<file path="config.mk">
export PLATFORM = asap7
export DESIGN_NAME = tia_phase_gen
export DESIGN_NICKNAME = d
export VERILOG_FILES = /design/src/rtl/tia_phase_gen.sv
export SDC_FILE = /design/constraint.sdc
export NUM_CORES = 1
export LEC_CHECK = 0
export CAP_MARGIN = 20
export CORE_AREA = 1 1 5.1 5.3
export CORNER = TC
export CTS_CLUSTER_DIAMETER = 20
export CTS_CLUSTER_SIZE = 24
export DETAILED_ROUTE_END_ITERATION = 16
export DIE_AREA = 0 0 6.1 6.3
export DONT_BUFFER_PORTS = 1
export GPL_ROUTABILITY_DRIVEN = 0
export HOLD_SLACK_MARGIN = 3.0
export PLACE_DENSITY = 0.5
export SLEW_MARGIN = 20
export SYNTH_ARGS = -nofsm -noshare
export SYNTH_HDL_FRONTEND = slang
export SYNTH_SLANG_ARGS = --single-unit
</file>
<file path="constraint.sdc">
# times in ps, capacitances in fF
create_clock -name clk -period 220 [get_ports clk]
set_input_delay 66 -clock clk [delete_from_list [all_inputs] [get_ports clk]]
set_output_delay 66 -clock clk [all_outputs]
set_load 2 [all_outputs]
</file>
<file path="src/rtl/tia_phase_gen.sv">
`default_nettype none
// ============================================================================
// Module   : tia_phase_gen
// Brief    : Two-phase, non-overlapping strobe generator. Each DIV-clock
//            period it gives one phi1 strobe (D2 s1, evaluate) and one phi2
//            strobe (D2 s2, transfer). There is one phi1 to phi2 gap of DIV/2
//            clocks. The block supports freeze (en low) and a resync that
//            restarts the period. phi2 is never followed directly by phi1.
// Ports    : clk     in  1      colour clock, rising edge
//            reset_n in  1      asynchronous active-low reset
//            en      in  1      run enable; low freezes count, drops strobes
//            resync  in  1      synchronous period restart request
//            phi1    out 1      evaluate strobe (cnt==0 while running)
//            phi2    out 1      transfer strobe (cnt==DIV/2 while running)
//            phase   out CNT_W  current counter value
//            period  out 1      start-of-period pulse, same as phi1
// Params   : DIV must be even and >= 4; 2**CNT_W must be >= DIV.
// Revision : 1.0 - initial release
// ============================================================================
module tia_phase_gen #(
    parameter int DIV   = 4,
    parameter int CNT_W = 2
) (
    input  logic             clk,
    input  logic             reset_n,
    input  logic             en,
    input  logic             resync,
    output logic             phi1,
    output logic             phi2,
    output logic [CNT_W-1:0] phase,
    output logic             period
);

    localparam logic [CNT_W-1:0] c_zero = '0;
    localparam logic [CNT_W-1:0] c_one  = CNT_W'(1);
    localparam logic [CNT_W-1:0] c_last = CNT_W'(DIV - 1);
    localparam logic [CNT_W-1:0] c_half = CNT_W'(DIV / 2);

    logic [CNT_W-1:0] r_cnt;
    // A resync that arrives while frozen is remembered here. The first
    // enabled edge then lands on cnt==0 and does not step past it.
    logic             r_restart;
    // The strobe flops hold run & decode(cnt). Because run <= en, the
    // decode of the next count is registered together with en.
    logic             r_phi1;
    logic             r_phi2;

    logic [CNT_W-1:0] w_cnt_nxt;
    logic             w_restart_nxt;

    always_comb begin
        w_cnt_nxt     = r_cnt;
        w_restart_nxt = r_restart;
        if (!en) begin
            if (resync) begin
                w_cnt_nxt     = c_zero;
                w_restart_nxt = 1'b1;
            end
        end else if (resync || r_restart) begin
            // Restarting out of the phi2 slot must pass through one dead
            // clock (DIV-1). Otherwise phi1 would sit right after phi2.
            w_cnt_nxt     = (resync && (r_cnt == c_half)) ? c_last : c_zero;
            w_restart_nxt = 1'b0;
        end else begin
            w_cnt_nxt = (r_cnt == c_last) ? c_zero : (r_cnt + c_one);
        end
    end

    always_ff @(posedge clk or negedge reset_n) begin
        if (!reset_n) begin
            r_cnt     <= c_last;
            r_restart <= 1'b0;
            r_phi1    <= 1'b0;
            r_phi2    <= 1'b0;
        end else begin
            r_cnt     <= w_cnt_nxt;
            r_restart <= w_restart_nxt;
            r_phi1    <= en && (w_cnt_nxt == c_zero);
            r_phi2    <= en && (w_cnt_nxt == c_half);
        end
    end

    assign phi1   = r_phi1;
    assign phi2   = r_phi2;
    assign period = r_phi1;
    assign phase  = r_cnt;

endmodule
`default_nettype wire

</file>
== Word level (Yosys, flattened, before mapping) ==
Cells that the tools add are included.

* Register bits after elaboration: 5
* Input port bits: 4

* Add/sub/neg operators: 1
* Equality and inequality tests: 4
* Muxes and demuxes: 8
* Reduce and logical (&&, ||, !) cells: 7

{| class="wikitable"
|+ Operators with widths
! cell !! number
|-
| $mux 2 || 5
|-
| $eq 2x2->1 const B || 3
|-
| $logic_and 1x1->1 || 3
|-
| $mux 1 || 3
|-
| $add 2x1->2 const B || 1
|-
| $logic_not 2->1 || 1
|-
| $ne 2x1->1 const B || 1
|-
| $reduce_and 2->1 || 1
|-
| $reduce_bool 2->1 || 1
|-
| $logic_or 1x1->1 || 1
|}

== Longest topological paths before layout ==
Gate-level depths: netlist of the first run.

* Depth in word-level cells: 7
* Mapped depth: 4

== Worst setup path after synthesis of the first run ==
OpenSTA, ideal clock, no wires.

* Kind: register -> register
* From: register r_cnt[0] (netlist: phase[0])
* To: register r_cnt[1] (netlist: phase[1])
* Setup time: 18.5 ps
* Data arrival time: 154.0 ps
* Required time: 201.5 ps
* Setup slack: 47.5 ps
* Cell stages (with the launch flop): 4
* Buffers on the path: 0
* Clock period less this slack: 172.5 ps
* Path through: DFFASRHQNx1 INVx4 AND5x2 OR3x2

* Longest elaborated chain between the ends: 5
* Elaborated cells on any way between the ends: 8
* Classes of those cells: add/sub: 1; eq/ne: 2; mux: 4; reduce/logical: 1

{| class="wikitable"
|+ RTL lines
! what !! line !! RTL
|-
| start, declared || 39 || <nowiki>logic [CNT_W-1:0] r_cnt;</nowiki>
|-
| start signal, assigned || 71 || <nowiki>r_cnt <= c_last;</nowiki>
|-
| start signal, assigned || 76 || <nowiki>r_cnt <= w_cnt_nxt;</nowiki>
|-
| branches (longest 3 deep; another with $add 2x1->2) || -- ||
|-
| $mux 2 (*) || 59 || <nowiki>end else if (resync || r_restart) begin</nowiki>
|-
| $mux 2 (*) || 54 || <nowiki>if (!en) begin</nowiki>
|-
| via w_cnt_nxt[1] || 48 || <nowiki>logic [CNT_W-1:0] w_cnt_nxt;</nowiki>
|}

Mark *: on every way through the listed nets, which the timed path passes.
A chain may end at the register's enable or synchronous reset.

== Worst setup path in the final report of the first run ==
* From: register r_cnt[0] (netlist: phase[0])
* To: output phase[0]

{| class="wikitable"
|+ RTL lines
! what !! line !! RTL
|-
| end, declared || 30 || <nowiki>output logic [CNT_W-1:0] phase,</nowiki>
|}

No word-level cell between the ends.

==> results.cfg, run 1 <==
[synth]
ys_seq_elements = 5
synth_area_um2 = 4.55
synth_area_per_cell_um2 = 0.157
ys_warn_count = 1
synth_seq_area_share = 0.417
synth_cell_type_count = 19
syn_inst = 29

[drt]
via_count = 270
firstDrtPassIters = 1
drt-total-wl_um = 71
postRouteAntennaNets = 0
via_per_inst = 4.15
drt_iter0_markers = 0
wl_per_cell_um = 1.09
drc_errors = 0

[setup_path]
path_cells = INVx4
max_stage_delay_ps = 84
r2r_cells = 3
r2r-end = phase[1]$_DFF_PN1_
path_class = reg2out
end_kind = output port
crit_buf_inv = 1
startpoint_type = flop
required_ps = 154
crit_family = flip-flops
cp_max_fo = 4
r2r_setup_slack_ps = 39
crit_slowest_cell = DFFASRHQNx1
r2r-start = phase[0]$_DFF_PN1_
arrival_ps = 139

[floorplan]
die_y_um = 6.30
rows = 15
start_util = 0.277
die-area_um2 = 38.4
ios = 9
core_um2 = 16.4
die_w_um = 6.10

[grt]
gr-usage-all-layers = 0.0260
first_global_vias = 276
overflow = 0
grt_max_degree = 7
grt_pass1_wl_um = 116

[place]
io_buffers = 0
dp_hpwl_um = 55.6
post-place-ws_ps = 41.3

[clock_tree]
cts_tree = built
cts_root_buffer = BUFx2
cts_buffers = 3
cts_sinks = 5
clockBufferDepth = 2
insertion_delay_ps = 36
clk_pin_slew_ps = 13
h-tree-depth = 1

[outcome]
outcome = finished, final reports clean

[sta]
period_share = 0.930
fin_worst_skew_ps = 1.80
setup_slack_ps = 15.3
setup_tns_ps = 0
worstMarginPinSlew_ps = 67.5
timing.final.crit_period_ps = 205
finalHoldViolCount = 0
max_clock_freq_mhz = 4890
relSlewSlack = 0.789
maxSlewViolCount = 0
rsz0062_at_grt = no
setup_viol = 0

[layout]
syn_to_final_growth_pct = 22.4
num-fill-cells = 94
fin_nets = 40
drive_gt1_frac = 0.400
final_util = 0.340
antennaDiodeCount = 0
layout_common_cells = BUFx2 (5), DFFASRHQNx1 (5), TIEHIx1 (5)

[flow_run]
cap_violations = 0

[power_and_ir_drop]
p_per_area_nw_per_um2 = 12200
p_leak_nw = 3.17
ir_drop_mv = 1.82

[worst_hold_path]
holdCritPathClass = in2async
-- Yosys cell counts (all sizes together) --
library cell	number	share of area
DFFASRHQN	5	0.42
INV	5	0.071
BUF	4	0.11
AO21	3	0.058
AND2	2	0.051
AND3	2	0.038
AND5	1	0.064
AO31	1	0.051
AOI21	1	0.026
NOR2	1	0.019
NOR3	1	0.035
OAI22	1	0.032
OR3	1	0.022
TIEHI	1	0.0096
-- area by class of cell --
type	instances	area [um2]	share of cell area
clock buffers	4	0.292	0.0524
inverters	5	0.321	0.0576
flip-flops and latches	5	1.90	0.340
repair buffers	2	0.160	0.0288
well taps	30	0.875	0.157
multi-input cells	14	1.81	0.325
tie cells	5	0.219	0.0393
-- per-layer routing --
| layer | GRT usage | wire, um | up-vias |
|---|---|---|---|
| M1 | - | - | 98 |
| M2 | 0.0453 | 20 | 148 |
| M3 | 0.0496 | 37 | 19 |
| M4 | 0.00803 | 8 | 5 |
| M5 | 0.0250 | 5 | 0 |
| M6 | 0 | 0 | 0 |
| M7 | 0 | 0 | - |
-- worst register-to-register path, stage by stage (launching register included) --
cell,delay [ps]
DFFASRHQNx1,84
INVx4,19
AND5x2,43
OR3x2,19
-- stage by stage --
stage / instances / hold slack, ps / instance area [um2] / power [mW]
after floorplan: 33 / 39.3 / 4.72 / 0.0408
after global placement: 59 / 39.8 / 5.12 / 0.0372
after detailed placement: 59 / 39.9 / 5.12 / 0.0375
after CTS: 64 / 5.32 / 5.48 / 0.0674
after global routing: 65 / 3.91 / 5.57 / 0.0709
final: 65 / 6.03 / 5.57 / 0.0678
-- sequential cells by signal, summed over array words and instances (netlist names) --
name / flops
phase: 2
period: 1
phi2: 1
r_restart: 1
-- report_power, final --
| part | leakage, nW | switching [mW] | internal, mW |
|---|---|---|---|
| Combinational | 2.12 | 0.00739 | 0.00658 |
| Sequential | 0.779 | 0.00324 | 0.0214 |
| Clock | 0.273 | 0.0110 | 0.0182 |
-- what timing repair did --
| action | CTS | global route |
|---|---|---|
| resized for setup | 0 | 0 |
| hold buffers | 1 | 0 |
| setup endpoints to repair | 0 | 1 |
| setup buffers | 0 | 1 |
| endpoints found under the hold margin | 2 | 0 |
-- worst max-delay path by stage --
| stage | from | to | cells past startpoint |
|---|---|---|---|
| floorplan | phase[0]$_DFF_PN1_ | phase[1]$_DFF_PN1_ | 3 |
| global placement | phase[0]$_DFF_PN1_ | phase[1]$_DFF_PN1_ | 3 |
| detailed placement | phase[1]$_DFF_PN1_ | phase[0]$_DFF_PN1_ | 3 |
| CTS | phase[1]$_DFF_PN1_ | phase[1] | 1 |
| global route | phase[0]$_DFF_PN1_ | phase[0] | 1 |
| finish | phase[0]$_DFF_PN1_ | phase[0] | 1 |
-- logic make-up (layout without fill, tap and decap cells) --
| group | after synthesis | in the layout | share of synthesized area |
|---|---|---|---|
| other | 1 | 5 | 0.00962 |
| AND/OR/NAND/NOR | 8 | 8 | 0.231 |
| AO/OA/AOI/OAI | 6 | 6 | 0.167 |
| flip-flops | 5 | 5 | 0.417 |
| buffers and inverters | 9 | 11 | 0.176 |
No activity file was read; power rests on OpenSTA's default activity.
==> run 2, diff against run 1 <==
Settings changed: RECOVER_POWER set to 50.
==> results.cfg, run 2 (same netlist as run 1, synthesis figures left out) <==
[outcome]
outcome = finished, final reports clean

[drt]
postRouteAntennaNets = 0
drt-total-wl_um = 72
wl_per_cell_um = 1.11
via_count = 270
via_per_inst = 4.15
firstDrtPassIters = 1
drc_errors = 0
drt_iter0_markers = 0

[sta]
fin_worst_skew_ps = 2.03
max_clock_freq_mhz = 4910
hold_ws_ps = 6.03
rsz0062_at_grt = no
worstMarginPinSlew_ps = 66.6
timing.final.crit_period_ps = 204
maxSlewViolCount = 0
relSlewSlack = 0.792
finalHoldViolCount = 0
setup_viol = 0
period_share = 0.925
setup_tns_ps = 0
setup_slack_ps = 16.5

[clock_tree]
clk_pin_slew_ps = 13
cts_resized = 0
cts_root_buffer = BUFx2
cts_buffers = 3
insertion_delay_ps = 36
cts_sinks = 5
h-tree-depth = 1
clockBufferDepth = 2
cts_tree = built

[power_and_ir_drop]
p_per_area_nw_per_um2 = 12500
ir_drop_mv = 1.82
power_uw = 67.6
p_leak_nw = 3.10

[grt]
grt_max_degree = 7
first_global_vias = 276
grt_pass1_wl_um = 116
gr-usage-all-layers = 0.0260
overflow = 0

[setup_path]
crit_family = flip-flops
arrival_ps = 138
crit_buf_inv = 1
max_stage_delay_ps = 84
required_ps = 154
path_class = reg2out
r2r-start = phase[0]$_DFF_PN1_
startpoint_type = flop
cp_max_fo = 4
path_cells = INVx4
end_kind = output port
r2r_setup_slack_ps = 36
crit_slowest_cell = DFFASRHQNx1
r2r_cells = 3
r2r-end = phase[1]$_DFF_PN1_

[layout]
largest_reg_flops = 2
multiInputGateArea_um2 = 1.63
syn_to_final_growth_pct = 18.6
layout_common_cells = BUFx2 (5), DFFASRHQNx1 (5), TIEHIx1 (5)
drive_gt1_frac = 0.371
regArea_um2 = 1.90
antennaDiodeCount = 0
num-fill-cells = 94
fin_nets = 40
final_util = 0.329

[floorplan]
rows = 15
core_um2 = 16.4
start_util = 0.277
die-area_um2 = 38.4
die_y_um = 6.30
die_w_um = 6.10
ios = 9

[worst_hold_path]
holdCritPathClass = in2async

[place]
dp_hpwl_um = 55.6
post-place-ws_ps = 41.3
io_buffers = 0

[flow_run]
cap_violations = 0
[run 2: changes by cell type in the layout (fill, tap and decap cells not counted)]
cell,delta
AND5x2,-1
AND5x1,+1
[run 2: worst max-delay path by stage]
stage	cells after the start	startpoint	slack (ps)	end
2_1_floorplan	3	phase[0]$_DFF_PN1_	48	phase[1]$_DFF_PN1_
3_3_place_gp	3	phase[0]$_DFF_PN1_	42	phase[1]$_DFF_PN1_
3_5_place_dp	3	phase[1]$_DFF_PN1_	41	phase[0]$_DFF_PN1_
4_1_cts	1	phase[1]$_DFF_PN1_	4	phase[1]
5_1_grt	1	phase[0]$_DFF_PN1_	12	phase[0]
6_report	1	phase[0]$_DFF_PN1_	16	phase[0]
[run 2: power breakdown]
| part | internal (mW) | switching, mW |
|---|---|---|
| Combinational | 0.00645 | 0.00717 |
| Sequential | 0.0214 | 0.00313 |
| Clock | 0.0182 | 0.0112 |
[run 2: layout make-up]
| cell class | instances | share of cell area |
|---|---|---|
| inverter | 5 | 0.0595 |
| sequential | 5 | 0.351 |
| tap | 30 | 0.162 |
| multi-input combinational | 14 | 0.303 |
| tie | 5 | 0.0405 |
| timing repair buffer | 2 | 0.0297 |
| clock buffer | 4 | 0.0541 |
[run 2: per-layer routing]
layer,share of wire,GRT usage,wire length [um],vias to the layer above
M2,0.31,0.0453,22,148
M6,0,0,0,0
M7,0,0,0,-
M4,0.11,0.00803,8,5
M1,-,-,-,98
M5,0.069,0.0250,5,0
M3,0.50,0.0496,36,19
[run 2: worst register-to-register path, stage by stage (launching register included)]
cell and delay (ps):
DFFASRHQNx1 84, INVx4 18, AND5x1 46, OR3x2 21
[run 2: through the flow]
step | cells | area [um2]
after detailed placement | 59 | 5.12
after floorplan | 33 | 4.72
final | 65 | 5.39
after CTS | 64 | 5.48
after global routing | 65 | 5.39
after global placement | 59 | 5.12
[run 2: repair_timing]
| action | CTS | global route |
|---|---|---|
| setup endpoints to repair | 0 | 1 |
| hold buffers | 1 | 0 |
| endpoints found under the hold margin | 2 | 0 |
| setup buffers | 0 | 1 |
==> run 3, diff against run 2 <==
Settings changed: ABC_AREA set to 1, PLACE_DENSITY 0.5 to 0.48.
==> results.cfg, run 3 <==
[drt]
drc_errors = 0
via_count = 253
drt-total-wl_um = 63
via_per_inst = 3.78
drt_iter0_markers = 0
wl_per_cell_um = 0.940
postRouteAntennaNets = 0
firstDrtPassIters = 1

[clock_tree]
cts_sinks = 5
h-tree-depth = 1
cts_setup_buffers = 0
cts_resized = 0
cts_root_buffer = BUFx2
insertion_delay_ps = 35
clockBufferDepth = 2
cts_buffers = 3
cts_tree = built
clk_pin_slew_ps = 12
hold_buffers = 1

[synth]
ys_warn_count = 1
syn_inst = 29
synth_top_area_frac = 0.438
synth_top_cell_by_area = DFFASRHQNx1
synth-main-ff-cell = DFFASRHQNx1
synth_cell_type_count = 19
ys_seq_elements = 5
synth_area_per_cell_um2 = 0.149
synth_area_um2 = 4.33
synth_common_cells = DFFASRHQNx1 (5), INVx1 (3)
synth.most_common_cell = DFFASRHQNx1
async_flop_share = 1.00
ys_top_cells_by_area = DFFASRHQNx1 (44%), NAND3x2 (6.7%), AND2x2 (4.0%)
synth_seq_area_share = 0.438

[sta]
maxSlewViolCount = 0
relSlewSlack = 0.766
finalHoldViolCount = 0
rsz0062_at_grt = no
setup_viol = 0
worstMarginPinSlew_ps = 74.8
hold_ws_ps = 6.15
setup_tns_ps = 0
period_share = 0.969
fin_worst_skew_ps = 1.62
max_clock_freq_mhz = 4690
timing.final.crit_period_ps = 213

[layout]
fin_area_um2 = 5.67
multiInputGateArea_um2 = 1.97
layout_common_cells = BUFx2 (5), DFFASRHQNx1 (5), TIEHIx1 (5)
syn_to_final_growth_pct = 31.0
antennaDiodeCount = 0
regArea_um2 = 1.90
num-fill-cells = 86
largest_reg_flops = 2
fin_nets = 42
drive_gt1_frac = 0.351

[grt]
grt_max_degree = 6
overflow = 0
first_global_vias = 244
grt_pass1_wl_um = 106
gr-usage-all-layers = 0.0246

[floorplan]
core_um2 = 16.4
die-area_um2 = 38.4
die_y_um = 6.30
ios = 9
start_util = 0.264
rows = 15
die_w_um = 6.10

[place]
dp_hpwl_um = 54.2
io_buffers = 0
placed_cell_area_um2 = 5.31

[setup_path]
path_class = reg2out
max_stage_delay_ps = 86
required_ps = 154
arrival_ps = 147
crit_buf_inv = 1
crit_family = flip-flops
end_kind = output port
startpoint_type = flop
r2r_setup_slack_ps = 38
crit_slowest_cell = DFFASRHQNx1
r2r_cells = 4
path_cells = INVx2
cp_max_fo = 4
r2r-end = phase[0]$_DFF_PN1_
r2r-start = phase[1]$_DFF_PN1_

[power_and_ir_drop]
ir_drop_mv = 2.57
p_leak_nw = 3.19
p_per_area_nw_per_um2 = 11100

[flow_run]
cap_violations = 0

[outcome]
outcome = finished, final reports clean

[worst_hold_path]
holdCritPathClass = in2async
==> run 3: layout make-up <==
cell class,instances,area share
tap,30,0.154
sequential,5,0.334
clock buffer,4,0.0514
inverter,6,0.0617
tie,5,0.0386
timing repair buffer,1,0.0129
multi-input combinational,16,0.347
==> run 3: worst max-delay path by stage <==
stage / to / cells after the start / slack (ps) / startpoint
2_1_floorplan: period$_DFF_PN0_ / 3 / 44 / phase[0]$_DFF_PN1_
3_5_place_dp: period$_DFF_PN0_ / 3 / 36 / phase[0]$_DFF_PN1_
5_1_grt: phase[0] / 1 / 3 / phase[0]$_DFF_PN1_
3_3_place_gp: period$_DFF_PN0_ / 3 / 38 / phase[0]$_DFF_PN1_
4_1_cts: phase[0] / 1 / 6 / phase[0]$_DFF_PN1_
6_report: phase[0] / 1 / 7 / phase[0]$_DFF_PN1_
==> run 3: routing by layer <==
metal / vias to the layer above / GRT usage / share of wire / wire (um)
M1: 97 / - / - / -
M2: 128 / 0.0432 / 0.33 / 21
M3: 23 / 0.0431 / 0.46 / 29
M4: 5 / 0.0287 / 0.095 / 6
M5: 0 / 0.00871 / 0.079 / 5
M6: 0 / 0 / 0 / 0
M7: - / 0 / 0 / 0
==> run 3: through the flow <==
stage	power, mW	cells	utilization	setup slack [ps]
after floorplan	0.0343	33	-	44.3
after global placement	0.0345	62	0.324	37.7
after detailed placement	0.0347	62	0.324	36.1
after CTS	0.0638	67	0.346	5.83
after global routing	0.0656	67	0.346	2.94
final	0.0632	67	0.346	6.91
==> run 3: where the power goes <==
part | internal, mW | switching, mW
Combinational | 0.00440 | 0.00729
Sequential | 0.0204 | 0.00268
Clock | 0.0182 | 0.0103
==> run 3: kinds of logic (layout without fill, tap and decap cells) <==
family / after synthesis / count (layout) / synth area share
compound gates: 3 / 3 / 0.0707
other cells: 1 / 5 / 0.0101
flops: 5 / 5 / 0.438
xor+xnor: 1 / 1 / 0.0404
simple gates: 12 / 12 / 0.343
buf+inv: 7 / 11 / 0.0976
